===== src/rtl/uart_cmd_assembler_if.sv =====
// uart_cmd_assembler_if: receive-byte, command, response and transmit signals
// of the UART command assembler. The slave modport is the assembler's view and
// the master modport is the surrounding UART/command-processor view.
interface uart_cmd_assembler_if;
   logic        rx_rdy;
   logic [7:0]  rx_data;
   logic        clr_rx_rdy;
   logic [15:0] cmd;
   logic        cmd_rdy;
   logic        clr_cmd_rdy;
   logic [7:0]  resp;
   logic        send_resp;
   logic        trmt;
   logic [7:0]  tx_data;
   logic        tx_done;
   logic        frm_err;

   modport master (
      output rx_rdy, rx_data, clr_cmd_rdy, resp, send_resp, tx_done,
      input  clr_rx_rdy, cmd, cmd_rdy, trmt, tx_data, frm_err
   );

   modport slave (
      input  rx_rdy, rx_data, clr_cmd_rdy, resp, send_resp, tx_done,
      output clr_rx_rdy, cmd, cmd_rdy, trmt, tx_data, frm_err
   );
endinterface


===== src/rtl/uart_cmd_assembler.sv =====
// uart_cmd_assembler: builds 16-bit commands from pairs of UART bytes (high
// byte first) and queues response bytes to the UART transmitter through a
// busy flag plus a one-entry overwrite buffer.
// Optional feature: define CMD_TIMEOUT_EN to drop a lone high byte when no low
// byte follows within TIMEOUT_CLKS clocks (frm_err pulses); otherwise the
// assembler waits for the low byte indefinitely and frm_err stays 0.
module uart_cmd_assembler #(
   parameter logic [15:0] TIMEOUT_CLKS = 16'd50000
) (
   input logic                 clk,
   input logic                 rst_n,
   uart_cmd_assembler_if.slave bus
);

   typedef enum logic {IDLE, WAIT_LO} state_t;

   state_t     state;
   state_t     state_nxt;
   logic       armed;
   logic       accept;
   logic       hi_take;
   logic       lo_take;
   logic       timeout;
   logic [7:0] hi_byte;

   logic       busy;
   logic       pend_vld;
   logic [7:0] pend_data;
   logic       done;
   logic       free;

   // A level-held rx_rdy must drop before another byte is taken, so a byte the
   // receiver has not yet knocked down is never accepted twice.
   assign accept = bus.rx_rdy & ~bus.clr_rx_rdy & armed;

`ifdef CMD_TIMEOUT_EN
   logic [15:0] cnt;

   assign timeout = (state == WAIT_LO) && !accept && (cnt == TIMEOUT_CLKS - 16'd1);

   // Inter-byte counter: held at zero in IDLE, counts every WAIT_LO cycle.
   always_ff @(posedge clk or negedge rst_n) begin
      if (!rst_n)
         cnt <= '0;
      else if (state == IDLE)
         cnt <= '0;
      else
         cnt <= cnt + 16'd1;
   end

   // One-cycle framing error when a high byte is abandoned.
   always_ff @(posedge clk or negedge rst_n) begin
      if (!rst_n)
         bus.frm_err <= 1'b0;
      else
         bus.frm_err <= timeout;
   end
`else
   logic unused_timeout_clks;

   assign unused_timeout_clks = ^TIMEOUT_CLKS;
   assign timeout             = 1'b0;
   assign bus.frm_err         = 1'b0;
`endif

   // Receive FSM state register.
   always_ff @(posedge clk or negedge rst_n) begin
      if (!rst_n)
         state <= IDLE;
      else
         state <= state_nxt;
   end

   // Receive FSM next state and byte-role decode.
   always_comb begin
      state_nxt = state;
      hi_take   = 1'b0;
      lo_take   = 1'b0;
      case (state)
         IDLE: begin
            hi_take = accept;
            if (accept)
               state_nxt = WAIT_LO;
         end
         WAIT_LO: begin
            lo_take = accept;
            if (accept || timeout)
               state_nxt = IDLE;
         end
         default: state_nxt = IDLE;
      endcase
   end

   // Receive datapath: knock-down pulse, high-byte hold, command and ready flag.
   always_ff @(posedge clk or negedge rst_n) begin
      if (!rst_n) begin
         bus.clr_rx_rdy <= 1'b0;
         armed          <= 1'b1;
         hi_byte        <= '0;
         bus.cmd        <= '0;
         bus.cmd_rdy    <= 1'b0;
      end else begin
         bus.clr_rx_rdy <= accept;
         if (accept)
            armed <= 1'b0;
         else if (!bus.rx_rdy)
            armed <= 1'b1;
         if (hi_take)
            hi_byte <= bus.rx_data;
         // completion wins over a coincident acknowledge
         if (lo_take) begin
            bus.cmd     <= {hi_byte, bus.rx_data};
            bus.cmd_rdy <= 1'b1;
         end else if (hi_take || bus.clr_cmd_rdy) begin
            bus.cmd_rdy <= 1'b0;
         end
      end
   end

   // tx_done is ignored while trmt is high so starts can never be back to back.
   assign done = bus.tx_done & busy & ~bus.trmt;
   assign free = ~busy | (done & ~pend_vld);

   // Transmit path: direct start when free, else park the newest byte.
   always_ff @(posedge clk or negedge rst_n) begin
      if (!rst_n) begin
         bus.trmt    <= 1'b0;
         bus.tx_data <= '0;
         busy        <= 1'b0;
         pend_vld    <= 1'b0;
         pend_data   <= '0;
      end else begin
         bus.trmt <= 1'b0;
         if (done && pend_vld) begin
            bus.trmt    <= 1'b1;
            bus.tx_data <= pend_data;
            pend_vld    <= 1'b0;
         end else if (bus.send_resp && free) begin
            bus.trmt    <= 1'b1;
            bus.tx_data <= bus.resp;
            busy        <= 1'b1;
         end else if (done) begin
            busy <= 1'b0;
         end
         if (bus.send_resp && !free) begin
            pend_vld  <= 1'b1;
            pend_data <= bus.resp;
         end
      end
   end

endmodule

===== src/flat_wrapper.sv =====
// flat-port wrapper written by rule: the top's interface ports become plain ports
module uart_cmd_assembler_flat 
#(
   parameter logic [15:0] TIMEOUT_CLKS = 16'd50000
)
  (clk, rst_n, bus_rx_rdy, bus_rx_data, bus_clr_cmd_rdy, bus_resp, bus_send_resp, bus_tx_done, bus_clr_rx_rdy, bus_cmd, bus_cmd_rdy, bus_trmt, bus_tx_data, bus_frm_err);
  uart_cmd_assembler_if bus_i ();
  input logic clk;
  input logic rst_n;
  input wire logic [$bits(bus_i.rx_rdy)-1:0] bus_rx_rdy;
  input wire logic [$bits(bus_i.rx_data)-1:0] bus_rx_data;
  input wire logic [$bits(bus_i.clr_cmd_rdy)-1:0] bus_clr_cmd_rdy;
  input wire logic [$bits(bus_i.resp)-1:0] bus_resp;
  input wire logic [$bits(bus_i.send_resp)-1:0] bus_send_resp;
  input wire logic [$bits(bus_i.tx_done)-1:0] bus_tx_done;
  output wire logic [$bits(bus_i.clr_rx_rdy)-1:0] bus_clr_rx_rdy;
  output wire logic [$bits(bus_i.cmd)-1:0] bus_cmd;
  output wire logic [$bits(bus_i.cmd_rdy)-1:0] bus_cmd_rdy;
  output wire logic [$bits(bus_i.trmt)-1:0] bus_trmt;
  output wire logic [$bits(bus_i.tx_data)-1:0] bus_tx_data;
  output wire logic [$bits(bus_i.frm_err)-1:0] bus_frm_err;
  assign bus_i.rx_rdy = bus_rx_rdy;
  assign bus_i.rx_data = bus_rx_data;
  assign bus_i.clr_cmd_rdy = bus_clr_cmd_rdy;
  assign bus_i.resp = bus_resp;
  assign bus_i.send_resp = bus_send_resp;
  assign bus_i.tx_done = bus_tx_done;
  assign bus_clr_rx_rdy = bus_i.clr_rx_rdy;
  assign bus_cmd = bus_i.cmd;
  assign bus_cmd_rdy = bus_i.cmd_rdy;
  assign bus_trmt = bus_i.trmt;
  assign bus_tx_data = bus_i.tx_data;
  assign bus_frm_err = bus_i.frm_err;
  uart_cmd_assembler #(.TIMEOUT_CLKS(TIMEOUT_CLKS)) u_core (.clk(clk), .rst_n(rst_n), .bus(bus_i));
endmodule

===== config.mk =====
export PLATFORM = ihp-sg13g2
export DESIGN_NAME = uart_cmd_assembler_flat
export DESIGN_NICKNAME = d
export VERILOG_FILES = /design/src/rtl/uart_cmd_assembler_if.sv /design/src/rtl/uart_cmd_assembler.sv /design/src/flat_wrapper.sv
export SDC_FILE = /design/constraint.sdc
export NUM_CORES = 1
export LEC_CHECK = 0
export ABC_AREA = 1
export BUFFER_PORTS_ARGS = -buffer_cell sg13g2_buf_2
export CORE_AREA = 18 18 115 118
export CTS_CLUSTER_DIAMETER = 60
export DETAILED_ROUTE_END_ITERATION = 10
export DIE_AREA = 0 0 133 136
export SKIP_CTS_REPAIR_TIMING = 1
export SLEW_MARGIN = 20
export SYNTH_ARGS = -nofsm -noshare
export SYNTH_HDL_FRONTEND = slang
export SYNTH_SLANG_ARGS = --single-unit

===== constraint.sdc =====
create_clock -name clk -period 2 [get_ports clk]
set_input_delay 0.3 -clock clk [delete_from_list [all_inputs] [get_ports clk]]
set_output_delay 0.3 -clock clk [all_outputs]
set_load 0.02 [all_outputs]

===== ihp-sg13g2_excerpts/config.mk =====
# From ihp-sg13g2/config.mk (excerpt)
# A value set with ?= is a default, which the design's own settings replace.
export DONT_USE_CELLS += \
sg13g2_lgcp_1 \
sg13g2_sighold \
sg13g2_slgcp_1 \
sg13g2_dfrbp_2
export CORE_MARGIN ?= 17.5
export PLACE_DENSITY ?= 0.65
export MIN_ROUTING_LAYER    ?= Metal2
export MAX_ROUTING_LAYER    ?= Metal5

===== ihp-sg13g2_excerpts/tech.lef =====
# From ihp-sg13g2/lef/sg13g2_tech.lef (excerpt)
LAYER Metal1
  TYPE ROUTING ;
  DIRECTION HORIZONTAL ;
  PITCH 0.42 ;
  WIDTH 0.16 ;
END Metal1
LAYER Metal2
  TYPE ROUTING ;
  DIRECTION VERTICAL ;
  PITCH 0.48 ;
  WIDTH 0.20 ;
END Metal2
LAYER Metal3
  TYPE ROUTING ;
  DIRECTION HORIZONTAL ;
  PITCH 0.42 ;
  WIDTH 0.20 ;
END Metal3
LAYER Metal4
  TYPE ROUTING ;
  DIRECTION VERTICAL ;
  PITCH 0.48 ;
  WIDTH 0.20 ;
END Metal4
LAYER Metal5
  TYPE ROUTING ;
  DIRECTION HORIZONTAL ;
  PITCH 0.42 ;
  WIDTH 0.20 ;
END Metal5
# From ihp-sg13g2/lef/sg13g2_stdcell.lef (excerpt)
SITE CoreSite
  CLASS CORE ;
  SIZE 0.48 BY 3.78 ;
END CoreSite

===== ihp-sg13g2_excerpts/setRC.tcl =====
# From ihp-sg13g2/setRC.tcl (excerpt)
# Resistance in kohm and capacitance in pF, per um of wire. Final timing uses extracted values instead.
set_layer_rc -layer Metal2 -resistance 2.53519E-03 -capacitance 1.69121E-04
set_layer_rc -layer Metal3 -resistance 1.54329E-03 -capacitance 1.82832E-04
set_layer_rc -layer Metal4 -resistance 6.31424E-04 -capacitance 1.66454E-04
set_layer_rc -layer Metal5 -resistance 6.84051E-04 -capacitance 8.57431E-05
set_wire_rc -signal -resistance 2.07259E-03 -capacitance 1.73072E-04
set_wire_rc -clock -resistance 2.48603E-03 -capacitance 1.44812E-04

===== ihp-sg13g2_excerpts/cells.lib =====
/* Excerpt of the cell library that the flow read, with its values unchanged. Cells: for some kinds
   of gate, the type with the most total area after synthesis (run 1). It also covers part of the
   worst setup path after layout (run 1). Delay tables are given for some arcs of that path, cut to
   the rows and columns near its slews and loads. Everything else is left out. */
/* ihp-sg13g2/lib/sg13g2_stdcell_typ_1p20V_25C.lib */
library (sg13g2_stdcell_typ_1p20V_25C) {
  delay_model : table_lookup;
  capacitive_load_unit (1,pf);
  leakage_power_unit : "1pW";
  time_unit : "1ns";
  voltage_unit : "1V";
  nom_temperature : 25;
  nom_voltage : 1.2;
  operating_conditions (sg13g2_stdcell_typ_1p20V_25C) {
    process : 1;
    temperature : 25;
    voltage : 1.2;
  }
  lu_table_template (TIMING_DELAY_7x7ds1) {
    variable_1 : input_net_transition;
    variable_2 : total_output_net_capacitance;
  }
  cell (sg13g2_buf_1) {
    area : 7.2576;
    pin (X) {
      direction : "output";
      function : "A";
      timing () {
        related_pin : "A";
        timing_sense : positive_unate;
        timing_type : combinational;
        cell_fall (TIMING_DELAY_7x7ds1) {
          index_1 ("0.0186, 0.0966");
          index_2 ("0.001, 0.0234, 0.039");
          values ( \
            "0.0526983, 0.107891, 0.142774", \
            "0.0854813, 0.142136, 0.177085" \
          );
        }
      }
    }
    pin (A) {
      direction : "input";
      capacitance : 0.00226339;
    }
  }
  cell (sg13g2_dfrbpq_1) {
    area : 48.9888;
    cell_leakage_power : 510.516;
    pin (Q) {
      direction : "output";
      function : "IQ";
      timing () {
        related_pin : "CLK";
        timing_sense : non_unate;
        timing_type : rising_edge;
        cell_fall (TIMING_DELAY_7x7ds1) {
          index_1 ("0.0186, 0.0966");
          index_2 ("0.001, 0.0234, 0.039");
          values ( \
            "0.154285, 0.209118, 0.243731", \
            "0.191894, 0.246853, 0.281603" \
          );
        }
      }
    }
    pin (CLK) {
      direction : "input";
      capacitance : 0.00276968;
    }
    pin (D) {
      direction : "input";
      capacitance : 0.00141962;
    }
    pin (RESET_B) {
      direction : "input";
      capacitance : 0.00508666;
    }
    ff (IQ,IQN) {
      clear : "RESET_B'";
      clocked_on : "CLK";
      next_state : "D";
    }
  }
  cell (sg13g2_nand2_1) {
    area : 7.2576;
    cell_leakage_power : 81.2456;
    pin (Y) {
      direction : "output";
      function : "!(A*B)";
    }
    pin (A) {
      direction : "input";
      capacitance : 0.00288593;
    }
    pin (B) {
      direction : "input";
      capacitance : 0.00297812;
    }
  }
  cell (sg13g2_nand2b_2) {
    area : 14.5152;
    pin (Y) {
      direction : "output";
      function : "!(!A_N*B)";
      timing () {
        related_pin : "B";
        timing_sense : negative_unate;
        timing_type : combinational;
        cell_fall (TIMING_DELAY_7x7ds1) {
          index_1 ("0.0966, 0.174, 0.3294, 0.6408");
          index_2 ("0.001, 0.0468");
          values ( \
            "0.0485484, 0.170376", \
            "0.0602434, 0.206255", \
            "0.0761152, 0.262702", \
            "0.099079, 0.347005" \
          );
        }
      }
    }
    pin (A_N) {
      direction : "input";
      capacitance : 0.00219968;
    }
    pin (B) {
      direction : "input";
      capacitance : 0.00561566;
    }
  }
  cell (sg13g2_nor3_2) {
    area : 16.3296;
    pin (Y) {
      direction : "output";
      function : "!(A+B+C)";
      timing () {
        related_pin : "B";
        timing_sense : negative_unate;
        timing_type : combinational;
        cell_rise (TIMING_DELAY_7x7ds1) {
          index_1 ("0.0186, 0.0966");
          index_2 ("0.001, 0.0468");
          values ( \
            "0.0646975, 0.269395", \
            "0.0892436, 0.298488" \
          );
        }
      }
    }
    pin (A) {
      direction : "input";
      capacitance : 0.00575969;
    }
    pin (B) {
      direction : "input";
      capacitance : 0.0057518;
    }
    pin (C) {
      direction : "input";
      capacitance : 0.00557185;
    }
  }
  cell (sg13g2_o21ai_1) {
    area : 9.072;
    cell_leakage_power : 126.64;
    pin (Y) {
      direction : "output";
      function : "!((A1+A2)*B1)";
      timing () {
        related_pin : "A2";
        timing_sense : negative_unate;
        timing_type : combinational;
        cell_rise (TIMING_DELAY_7x7ds1) {
          index_1 ("0.0186, 0.0966, 0.174");
          index_2 ("0.001, 0.0234");
          values ( \
            "0.0584838, 0.216364", \
            "0.0878974, 0.251992", \
            "0.108542, 0.286795" \
          );
        }
      }
    }
    pin (A1) {
      direction : "input";
      capacitance : 0.00337155;
    }
    pin (A2) {
      direction : "input";
      capacitance : 0.0033406;
    }
    pin (B1) {
      direction : "input";
      capacitance : 0.00320963;
    }
  }
}

* Word-level counts from Yosys, hierarchy flattened
Cells that the tools add are included.
** Word-level totals
- Memories :: 0
- Word-level logic and storage cells :: 51
- ROM bits :: 0
- Input port bits :: 22
- Latch bits :: 0
- Register bits :: 47
- Memory bits (writable) :: 0
- Output and inout bits :: 28
** Operators by class
- Muxes and demuxes :: 17
- Add/sub/neg operators :: 0
- Reduce and logical (&&, ||, !) cells :: 10
- Shifts and indexed selects :: 0
- Multiply operators :: 0
- Divide/modulo/power cells :: 0
- Equal/unequal tests :: 1
- Order comparisons :: 0
- Bitwise operators :: 12
** Operators with widths (count)
- 8-bit 2-to-1 mux :: 2
- 1-bit 2-to-1 mux :: 14
- 2-bit nonzero test :: 4
- 1-bit inverter :: 6
- 1-bit AND :: 5
- 1-bit logical AND :: 3
- 2-bit by 1-bit inequality test with 1-bit output, second input constant :: 1
- 1-bit case mux with 2 select lines :: 1
- 2-bit AND reduction :: 1
- 1-bit logical NOT :: 1
- 1-bit logical OR :: 1
- 1-bit bitwise OR :: 1

* Logic depth before layout (Yosys ltp)
Gate-level depths: netlist (run 1).
- Word-level depth :: 7
- Mapped depth :: 8

* Least setup slack after synthesis (run 1)
OpenSTA, ideal clock, no wires.
- Path type :: input to register
- From :: input port bus_rx_rdy
- To :: register u_core.hi_byte[0]
- Arrival :: 765 ps
- Setup slack :: 1108 ps
- Path buffers :: 2
- Setup time :: 127 ps
- Stages on the path :: 6
- Cell sequence :: inv_2 -> nor3_2 -> nand2b_2 -> buf_4 -> buf_4 -> o21ai_1
** On the way
- Cells in the longest elaborated chain, start to end :: 3
** RTL lines
- start: declaration :: RTL line flat_wrapper.sv:10 : input wire logic [$bits(bus_i.rx_rdy)-1:0] bus_rx_rdy;
- 1-bit AND (2 in series) :: RTL line uart_cmd_assembler.sv:34 : assign accept = bus.rx_rdy & ~bus.clr_rx_rdy & armed;
- named net u_core.accept :: RTL line uart_cmd_assembler.sv:20 : logic accept;
- 1-bit 2-to-1 mux :: RTL line uart_cmd_assembler.sv:79 : case (state)
- end signal: assignment :: RTL line uart_cmd_assembler.sv:109 : hi_byte <= bus.rx_data;
- end: declaration :: RTL line uart_cmd_assembler.sv:24 : logic [7:0] hi_byte;
The timed path passes the listed nets, and every way through them passes these cells.
A chain may end at the register's enable or synchronous reset.

* Worst setup path after layout (run 1)
- From :: register u_core.bus.clr_rx_rdy (netlist name)
- To :: register u_core.hi_byte[5]
** On the way
- Cells in the longest elaborated chain, start to end :: 4
** RTL lines (RTL line)
- 1-bit inverter :: uart_cmd_assembler.sv:34
- 1-bit AND (2 in series) :: uart_cmd_assembler.sv:34
- named net u_core.accept :: uart_cmd_assembler.sv:20
- 1-bit 2-to-1 mux :: uart_cmd_assembler.sv:79
The timed path passes the listed nets, and every way through them passes these cells.

* Use of the excerpt's cells after synthesis (run 1)
** Cells by type
- dfrbpq_1 :: count 47, area 2302.5 µm²
- nand2_1 :: count 93, area 675.0 µm²
- o21ai_1 :: count 27, area 244.9 µm²
- nor3_2 :: count 1, area 16.3 µm²
- buf_1 :: count 2, area 14.5 µm²
- nand2b_2 :: count 1, area 14.5 µm²
- types not in the excerpt (13) :: count 48, area 391.9 µm²
- all cells :: count 219, area 3659.6 µm²

* Slew, load and delay along the final worst setup path (run 1)
With extracted wires. A load is pins plus wire; the timer also models wire resistance, so a delay can differ from the table's value at that load.
** Launch
- Path type :: register to register
- Clock arrival at the launching flip-flop :: 0.2270 ns
** Arc by arc
- dfrbpq_1 :: timing arc CLK -> Q, transitions rise -> fall, wire delay to the input 0.0000 ns, input transition 0.0411 ns, load capacitance 0.0133 pF, cell delay 0.1952 ns
- nor3_2 :: timing arc B -> Y, transitions fall -> rise, wire delay to the input 0.0001 ns, input transition 0.0490 ns, load capacitance 0.0239 pF, cell delay 0.1775 ns
- nand2b_2 :: timing arc B -> Y, transitions rise -> fall, wire delay to the input 0.0003 ns, input transition 0.1790 ns, load capacitance 0.0156 pF, cell delay 0.1077 ns
- buf_1 :: timing arc A -> X, transitions fall -> fall, wire delay to the input 0.0002 ns, input transition 0.0816 ns, load capacitance 0.0268 pF, cell delay 0.1430 ns
- buf_1 :: timing arc A -> X, transitions fall -> fall, wire delay to the input 0.0004 ns, input transition 0.0894 ns, load capacitance 0.0315 pF, cell delay 0.1568 ns
- o21ai_1 :: timing arc A2 -> Y, transitions fall -> rise, wire delay to the input 0.0006 ns, input transition 0.1035 ns, load capacitance 0.0041 pF, cell delay 0.1125 ns
** At the end point
- Arrival :: 1.1213 ns
- Data required time :: 2.0986 ns
- Setup slack :: 0.9773 ns

==> impl_metrics.csv, run 1 <==
group,metric,value,unit
floorplan,rows,26,
final_layout,layout_commonest_cell,"nand2_1",
yosys,synth_comb_area_leader,"simple AND/OR/NAND/NOR gates",
cts,worstSkewPairLatency,230,ps
cts,clkTransAtPathRegs,40,ps
cts,clock_sinks,47,
cts,cts_inserted_buffers,9,
setup_path,crit_fanout,8,
yosys,syn-cell-area,3660,sq um
yosys,synth_area_per_cell,16.7,sq um
flow_run,drv_cap,0,
place,port-buffer-count,48,
detailed_routing,avgRoutedWirePerCell,21.2,microns
place,dp.cells,278,
cts,cts_max_level,3,
pwr,total_power,2.77,mW
setup_path,critPathTopFamily,"buffers and inverters",
sta,rsz0062_at_grt,"no",
grt,grt_pass1_wl,9630,microns
run_status,outcome,"finished, final reports clean",
yosys,synth_nets,241,
grt,grt_pass1_vias,1609,
setup_path,crit_path_top_delay_cell,"dfrbpq_1",
worst_hold_path,min_path_type,"primary input to flip-flop",
detailed_routing,ant_nets,0,
pwr,static-leakage-power,340,nW
floorplan,die_x,133,microns
final_layout,final.fill_count,599,
sta,max_freq,978,MHz
setup_path,crit_buf_inv,2,
final_layout,final_cell_mix,"93 x nand2_1, 48 x buf_2, 47 x dfrbpq_1, 27 x o21ai_1, 23 x inv_1",
sta,slew_headroom,0.915,
place,dp_hpwl,4840,microns
pwr,irDropWorstVdd,2770,uV
place,place.gp.congestion,0.468,
sta,fin_skew,2.74,ps
final_layout,multi_input_area,1120,sq um
grt,grt_start_max_net_pins,9,
yosys,yosys_warnings,1,
detailed_routing,wl,6110,microns
grt,grtUsageTotal,0.0499,
final_layout,fin_area,4270,sq um
setup_path,max_stage_delay,200,ps
yosys,syn_inst,219,
pwr,p_per_area,649,nW/um^2
detailed_routing,via_per_inst,5.29,
setup_path,worst_setup_path_start_kind,"flip-flop",
floorplan,die_h,136,microns
final_layout,finalNonFillerCells,288,
final_layout,antennaDiodeCount,0,
yosys,synth_xor_xnor_area_share,0,
sta,finalCritPeriodShare,0.511,
cts,root_buffer,"buf_4",
floorplan,start_util,0.386,
final_layout,nets,311,
sta,maxSlewViolCount,0,
floorplan,core-area,9480,sq um
yosys,yosys.area_share.simple,0.235,
setup_path,crit_chain,"nor3_2, nand2b_2, buf_1, buf_1, o21ai_1",
detailed_routing,top_layer,"Metal4",
sta,setup_viol,0,
yosys,synth_compound_area_frac,0.0694,
final_layout,drive_gt1_frac,0.229,
detailed_routing,dr_wl_metal4,9,microns
sta,hold_violations,0,
grt,antenna_found_initial,0,
yosys,ys_seq_elements,47,
floorplan,io_pins,50,
sta,tightestPinTransition,214,ps
sta,fin_crit,1020,ps
final_layout,fin_util,0.451,
detailed_routing,wl_metal2,3400,microns
detailed_routing,dr.pass1.iters,4,
detailed_routing,vias,1524,
setup_path,crit_type,"flip-flop to flip-flop",
setup_path,end_kind,"flip-flop",
setup_path,worstPathRequired,2100,ps
yosys,yosysUniqueCellTypes,19,
sta,drv_fanout,0,
grt,grt_overflow,0,
place,dpl_cell_area,4140,sq um
final_layout,areaGrowthSynthToFinish,16.8,%
sta,tns,0,ps
detailed_routing,metal3WireLength,2710,microns
setup_path,cp_common_cell,"buf_1",
setup_path,crit_arrival,1120,ps
yosys,synth_mux_area_frac,0,
yosys,seq_area_frac_synth,0.629,
floorplan,die_area,18100,sq um
detailed_routing,drtIter0Drc,71,
floorplan,n_tap_cell,0,
cts,cts_tree,"done",
final_layout,seqCellArea,2300,sq um
cts,clk_path_buf_depth,2,
detailed_routing,drc,0,
path summary, 6_finish.rpt:
check | startpoint | endpoint | slack [ps] | depth (start not counted)
hold / removal | bus_rx_rdy | u_core.armed | 230 | 3
hold reg to reg | u_core.pend_data[5] | u_core.pend_data[5] | 290 | 2
max in group asynchronous | rst_n | u_core.hi_byte[5] | 1170 | 3
min in group asynchronous | rst_n | u_core.pend_data[1] | 310 | 1
setup reg to reg | u_core.bus.clr_rx_rdy | u_core.hi_byte[5] | 980 | 5
setup / recovery | u_core.bus.clr_rx_rdy | u_core.hi_byte[5] | 980 | 5
report_power, final:
group	switching [mW]	internal [mW]
Sequential	0.108	1.70
Combinational	0.369	0.241
Clock	0.188	0.167
metrics by stage:
| stage | setup slack [ps] | hold WS, ps |
|---|---|---|
| CTS | 952 | 214 |
| detailed placement | 788 | 279 |
| global placement | 852 | 277 |
| floorplan | 1110 | 266 |
| global route | 855 | 209 |
| finish | 977 | 225 |
cell families after synthesis:
kind of cell           Yosys count
other                            1
buffers and inverters           32
AND/OR/NAND/NOR                111
AO/OA/AOI/OAI                   28
flip-flops                      47
flip-flops by register name (all words and copies together), names as in the netlist:
signal / cells
u_core.armed: 1
u_core.bus.clr_rx_rdy: 1
u_core.bus.cmd: 16
u_core.bus.cmd_rdy: 1
u_core.bus.trmt: 1
u_core.bus.tx_data: 8
u_core.busy: 1
u_core.hi_byte: 8
u_core.pend_data: 8
u_core.pend_vld: 1
u_core.state: 1
layer usage:
metal / track usage / up-vias
Metal1: - / 856
Metal2: 0.131 / 664
Metal3: 0.0765 / 4
Metal4: 0 / 0
Metal5: 0 / -
cell type report:
cell class,count,area share
Sequential cell,47,0.539
Multi-Input combinational cell,139,0.261
Timing Repair Buffer,67,0.134
Inverter,24,0.0323
Clock buffer,9,0.0306
Tie cell,1,0.00170
Clock inverter,1,0.00127
worst register-to-register path, delay by kind of cell, from the launching register on:
kind,cells,stage delay (ps)
flip-flops,1,200
AO/OA/AOI/OAI,1,110
AND/OR/NAND/NOR,2,290
buffers and inverters,2,300
synth_stat cells (all sizes together):
cell type / n / area share
nand2: 97 / 0.20
tielo: 1 / 0.0020
buf: 8 / 0.026
inv: 24 / 0.038
nor3: 1 / 0.0045
nor2: 2 / 0.0050
nand3b: 1 / 0.0035
dfrbpq: 47 / 0.63
nand2b: 2 / 0.0064
o21ai: 27 / 0.067
nand3: 8 / 0.020
a21oi: 1 / 0.0025
No activity file was read; power rests on OpenSTA's default activity.
==> run 2: changes to the inputs <==
--- a/config.mk
+++ b/config.mk
@@ -5,12 +5,12 @@
 export SDC_FILE = /design/constraint.sdc
 export NUM_CORES = 1
 export LEC_CHECK = 0
-export ABC_AREA = 1
+export ABC_AREA = 0
 export BUFFER_PORTS_ARGS = -buffer_cell sg13g2_buf_2
-export CORE_AREA = 18 18 115 118
+export CORE_AREA = 18 18 113 116
 export CTS_CLUSTER_DIAMETER = 60
 export DETAILED_ROUTE_END_ITERATION = 10
-export DIE_AREA = 0 0 133 136
+export DIE_AREA = 0 0 131 134
 export SKIP_CTS_REPAIR_TIMING = 1
 export SLEW_MARGIN = 20
 export SYNTH_ARGS = -nofsm -noshare
==> constraint.sdc (replaced) <==
create_clock -name clk -period 1 [get_ports clk]
set_input_delay 0.15 -clock clk [delete_from_list [all_inputs] [get_ports clk]]
set_output_delay 0.15 -clock clk [all_outputs]
set_load 0.02 [all_outputs]
==> run 2 against run 1 <==
Clock power up 100%; via count down 28%; setup slack worse by 930 ps; first-iteration DRC count down 31%; flip-flop and latch count unchanged; worst hold slack worse by 150 ps; final area down 2.3%; die area down 3.0%; clock-buffer cell count unchanged; critical path type unchanged; highest routed layer is now Metal5.
==> impl_metrics.csv, run 2 <==
group,metric,value,unit
setup_path,crit_type,"flip-flop to flip-flop",
sta,drv_fanout,0,
cts,clock_sinks,47,
setup_path,ff2ff_path_depth,5,
detailed_routing,drtIter0Drc,49,
final_layout,seqCellArea,2300,sq um
worst_hold_path,worstHoldEndpoint,"u_core.armed",
cts,clkTransAtPathRegs,50,ps
cts,cts_inserted_buffers,9,
sta,slew_headroom,0.908,
sta,tightestPinTransition,231,ps
detailed_routing,via_per_inst,5.79,
final_layout,multi_input_area,1040,sq um
final_layout,finalNonFillerCells,190,
flow_run,drv_cap,0,
grt,antenna_found_initial,0,
grt,grt_pass1_vias,1273,
grt,grt_start_max_net_pins,9,
sta,tns,0,ps
yosys,seq_area_frac_synth,0.660,
final_layout,antennaDiodeCount,0,
setup_path,r2r_end,"u_core.pend_data[0]",
yosys,yosysUniqueCellTypes,22,
final_layout,fin_util,0.467,
pwr,static-leakage-power,328,nW
sta,maxSlewViolCount,0,
setup_path,crit_buf_inv,1,
sta,fin_crit,951,ps
sta,setup_viol,0,
yosys,synthTopCellsByArea,"dfrbpq_1 66%, mux2_1 21%, mux2_2 4.0%",
yosys,synth_top_cell_area_share,0.660,
detailed_routing,ant_nets,0,
detailed_routing,dr.pass1.iters,4,
setup_path,regToRegSetupSlack,50,ps
setup_path,end_kind,"flip-flop",
final_layout,nets,213,
sta,holdWs,74.4,ps
setup_path,crit_fanout,8,
setup_path,crit_chain,"nand2b_2, o21ai_1, or2_1, buf_8, mux2_1",
cts,worstSkewPairLatency,230,ps
detailed_routing,drc,0,
yosys,synth_commonest_cells,"47 x dfrbpq_1, 41 x mux2_1, 7 x mux2_2, 3 x inv_1, 3 x o21ai_1",
place,port-buffer-count,48,
pwr,p_per_area,1500,nW/um^2
place,place.gp.congestion,0.478,
grt,grt_overflow,0,
cts,cts_max_level,3,
cts,clk_path_buf_depth,2,
place,dp.cells,178,
setup_path,r2r-start,"u_core.bus.trmt",
final_layout,top_register,"u_core.bus.cmd",
yosys,synth_area_per_cell,28.6,sq um
setup_path,critPathTopFamily,"simple AND/OR/NAND/NOR gates",
floorplan,rows,25,
worst_hold_path,worstHoldPathCells,3,
setup_path,worstPathRequired,1110,ps
worst_hold_path,worstHoldStart,"bus_rx_rdy",
final_layout,drive_gt1_frac,0.416,
floorplan,io_pins,50,
setup_path,crit_arrival,1060,ps
detailed_routing,wl,5810,microns
yosys,syn-cell-area,3490,sq um
floorplan,die_area,17600,sq um
yosys,ys.flop_type,"dfrbpq_1",
yosys,ys_seq_elements,47,
sta,hold_violations,0,
yosys,yosys_warnings,1,
cts,root_buffer,"buf_4",
detailed_routing,avgRoutedWirePerCell,30.6,microns
floorplan,n_tap_cell,0,
floorplan,core-area,8940,sq um
final_layout,areaGrowthSynthToFinish,19.5,%
setup_path,crit_path_top_delay_cell,"dfrbpq_1",
setup_path,worst-path-stages,5,
setup_path,worst_setup_path_start_kind,"flip-flop",
setup_path,max_stage_delay,180,ps
floorplan,die_x,131,microns
floorplan,die_h,134,microns
cts,cts_tree,"done",
final_layout,final_cell_mix,"51 x buf_2, 47 x dfrbpq_1, 41 x mux2_1, 11 x buf_4",
final_layout,final.fill_count,506,
sta,finalCritPeriodShare,0.951,
detailed_routing,vias,1100,
floorplan,start_util,0.391,
yosys,yosysMostFrequentCell,"dfrbpq_1",
sta,fin_skew,4.42,ps
yosys,synth_nets,144,
worst_hold_path,min_path_type,"primary input to flip-flop",
grt,grtUsageTotal,0.0480,
final_layout,largest_register_ffs,16,
place,dp_hpwl,4590,microns
pwr,irDropWorstVdd,6680,uV
sta,max_freq,1050,MHz
run_status,outcome,"finished, final reports clean",
grt,grt_pass1_wl,8900,microns
yosys,synth_top_cell_by_area,"dfrbpq_1",
yosys,syn_inst,122,
final_layout,layout_commonest_cell,"buf_2",
-- run 2: cell count changes in the layout (fill, tap and decap cells not counted), moves of 2 or more --
cell	delta
mux2_2	+7
buf_1	-12
buf_4	+2
buf_2	+3
buf_8	+5
mux2_1	+41
nand3_1	-8
nand2_1	-91
o21ai_1	-24
inv_1	-19
nand2_2	-3
-- run 2: per-stage QoR --
step / setup WS, ps / total power [mW] / area [sq um]
6_report: 48.6 / 6.28 / 4170
2_1_floorplan: 72.3 / 4.92 / 3490
3_3_place_gp: 36.6 / 5.55 / 4010
5_1_grt: -1.97 / 6.58 / 4170
4_1_cts: -15.6 / 6.33 / 4150
3_5_place_dp: -1.45 / 5.61 / 4010
-- run 2: cells by family (layout without fill, tap and decap cells) --
family / count (synthesis) / count (layout) / synth area share
AOI/OAI and AO/OA: 5 / 5 / 0.0135
xor gates and xnor gates: 1 / 1 / 0.00416
other: 1 / 1 / 0.00208
and+or+nand+nor: 9 / 9 / 0.0244
muxes: 48 / 48 / 0.253
DFF: 47 / 47 / 0.660
buffers and inverters: 11 / 79 / 0.0431
-- run 2: worst max path at each step --
stage / start / to / slack, ps
floorplan: u_core.bus.trmt / u_core.bus.tx_data[0] / 70
global placement: bus_rx_rdy / u_core.hi_byte[7] / 40
detailed placement: bus_tx_done / u_core.bus.tx_data[6] / -1
CTS: u_core.bus.trmt / u_core.bus.tx_data[6] / -20
global route: u_core.pend_vld / u_core.bus.tx_data[6] / -2
finish: u_core.bus.trmt / u_core.pend_data[0] / 50
-- run 2: area by class of cell --
cell class / instances / share of cell area
inverters: 4 / 0.00652
multi-input cells: 63 / 0.249
repair buffers: 65 / 0.158
tie cells: 1 / 0.00174
clock buffers: 9 / 0.0313
clock inverters: 1 / 0.00130
flip-flops and latches: 47 / 0.552
-- run 2: worst reg2reg max path, stage by stage, from the launching register on --
cell and delay (ps):
dfrbpq_1 180, nand2b_2 130, o21ai_1 130, or2_1 140
buf_8 100, mux2_1 160
-- run 2: where the power goes --
group          internal [mW]  total (mW)  switching, mW
clock network          0.334       0.713          0.379
registers               3.61        3.88          0.272
logic                  0.954        1.69          0.731
-- run 2: routing by layer --
layer / routed length (microns) / track usage / up-vias
Metal1: - / - / 596
Metal2: 3570 / 0.136 / 489
Metal3: 2180 / 0.0659 / 13
Metal4: 52 / 0 / 2
Metal5: 3 / 0 / -
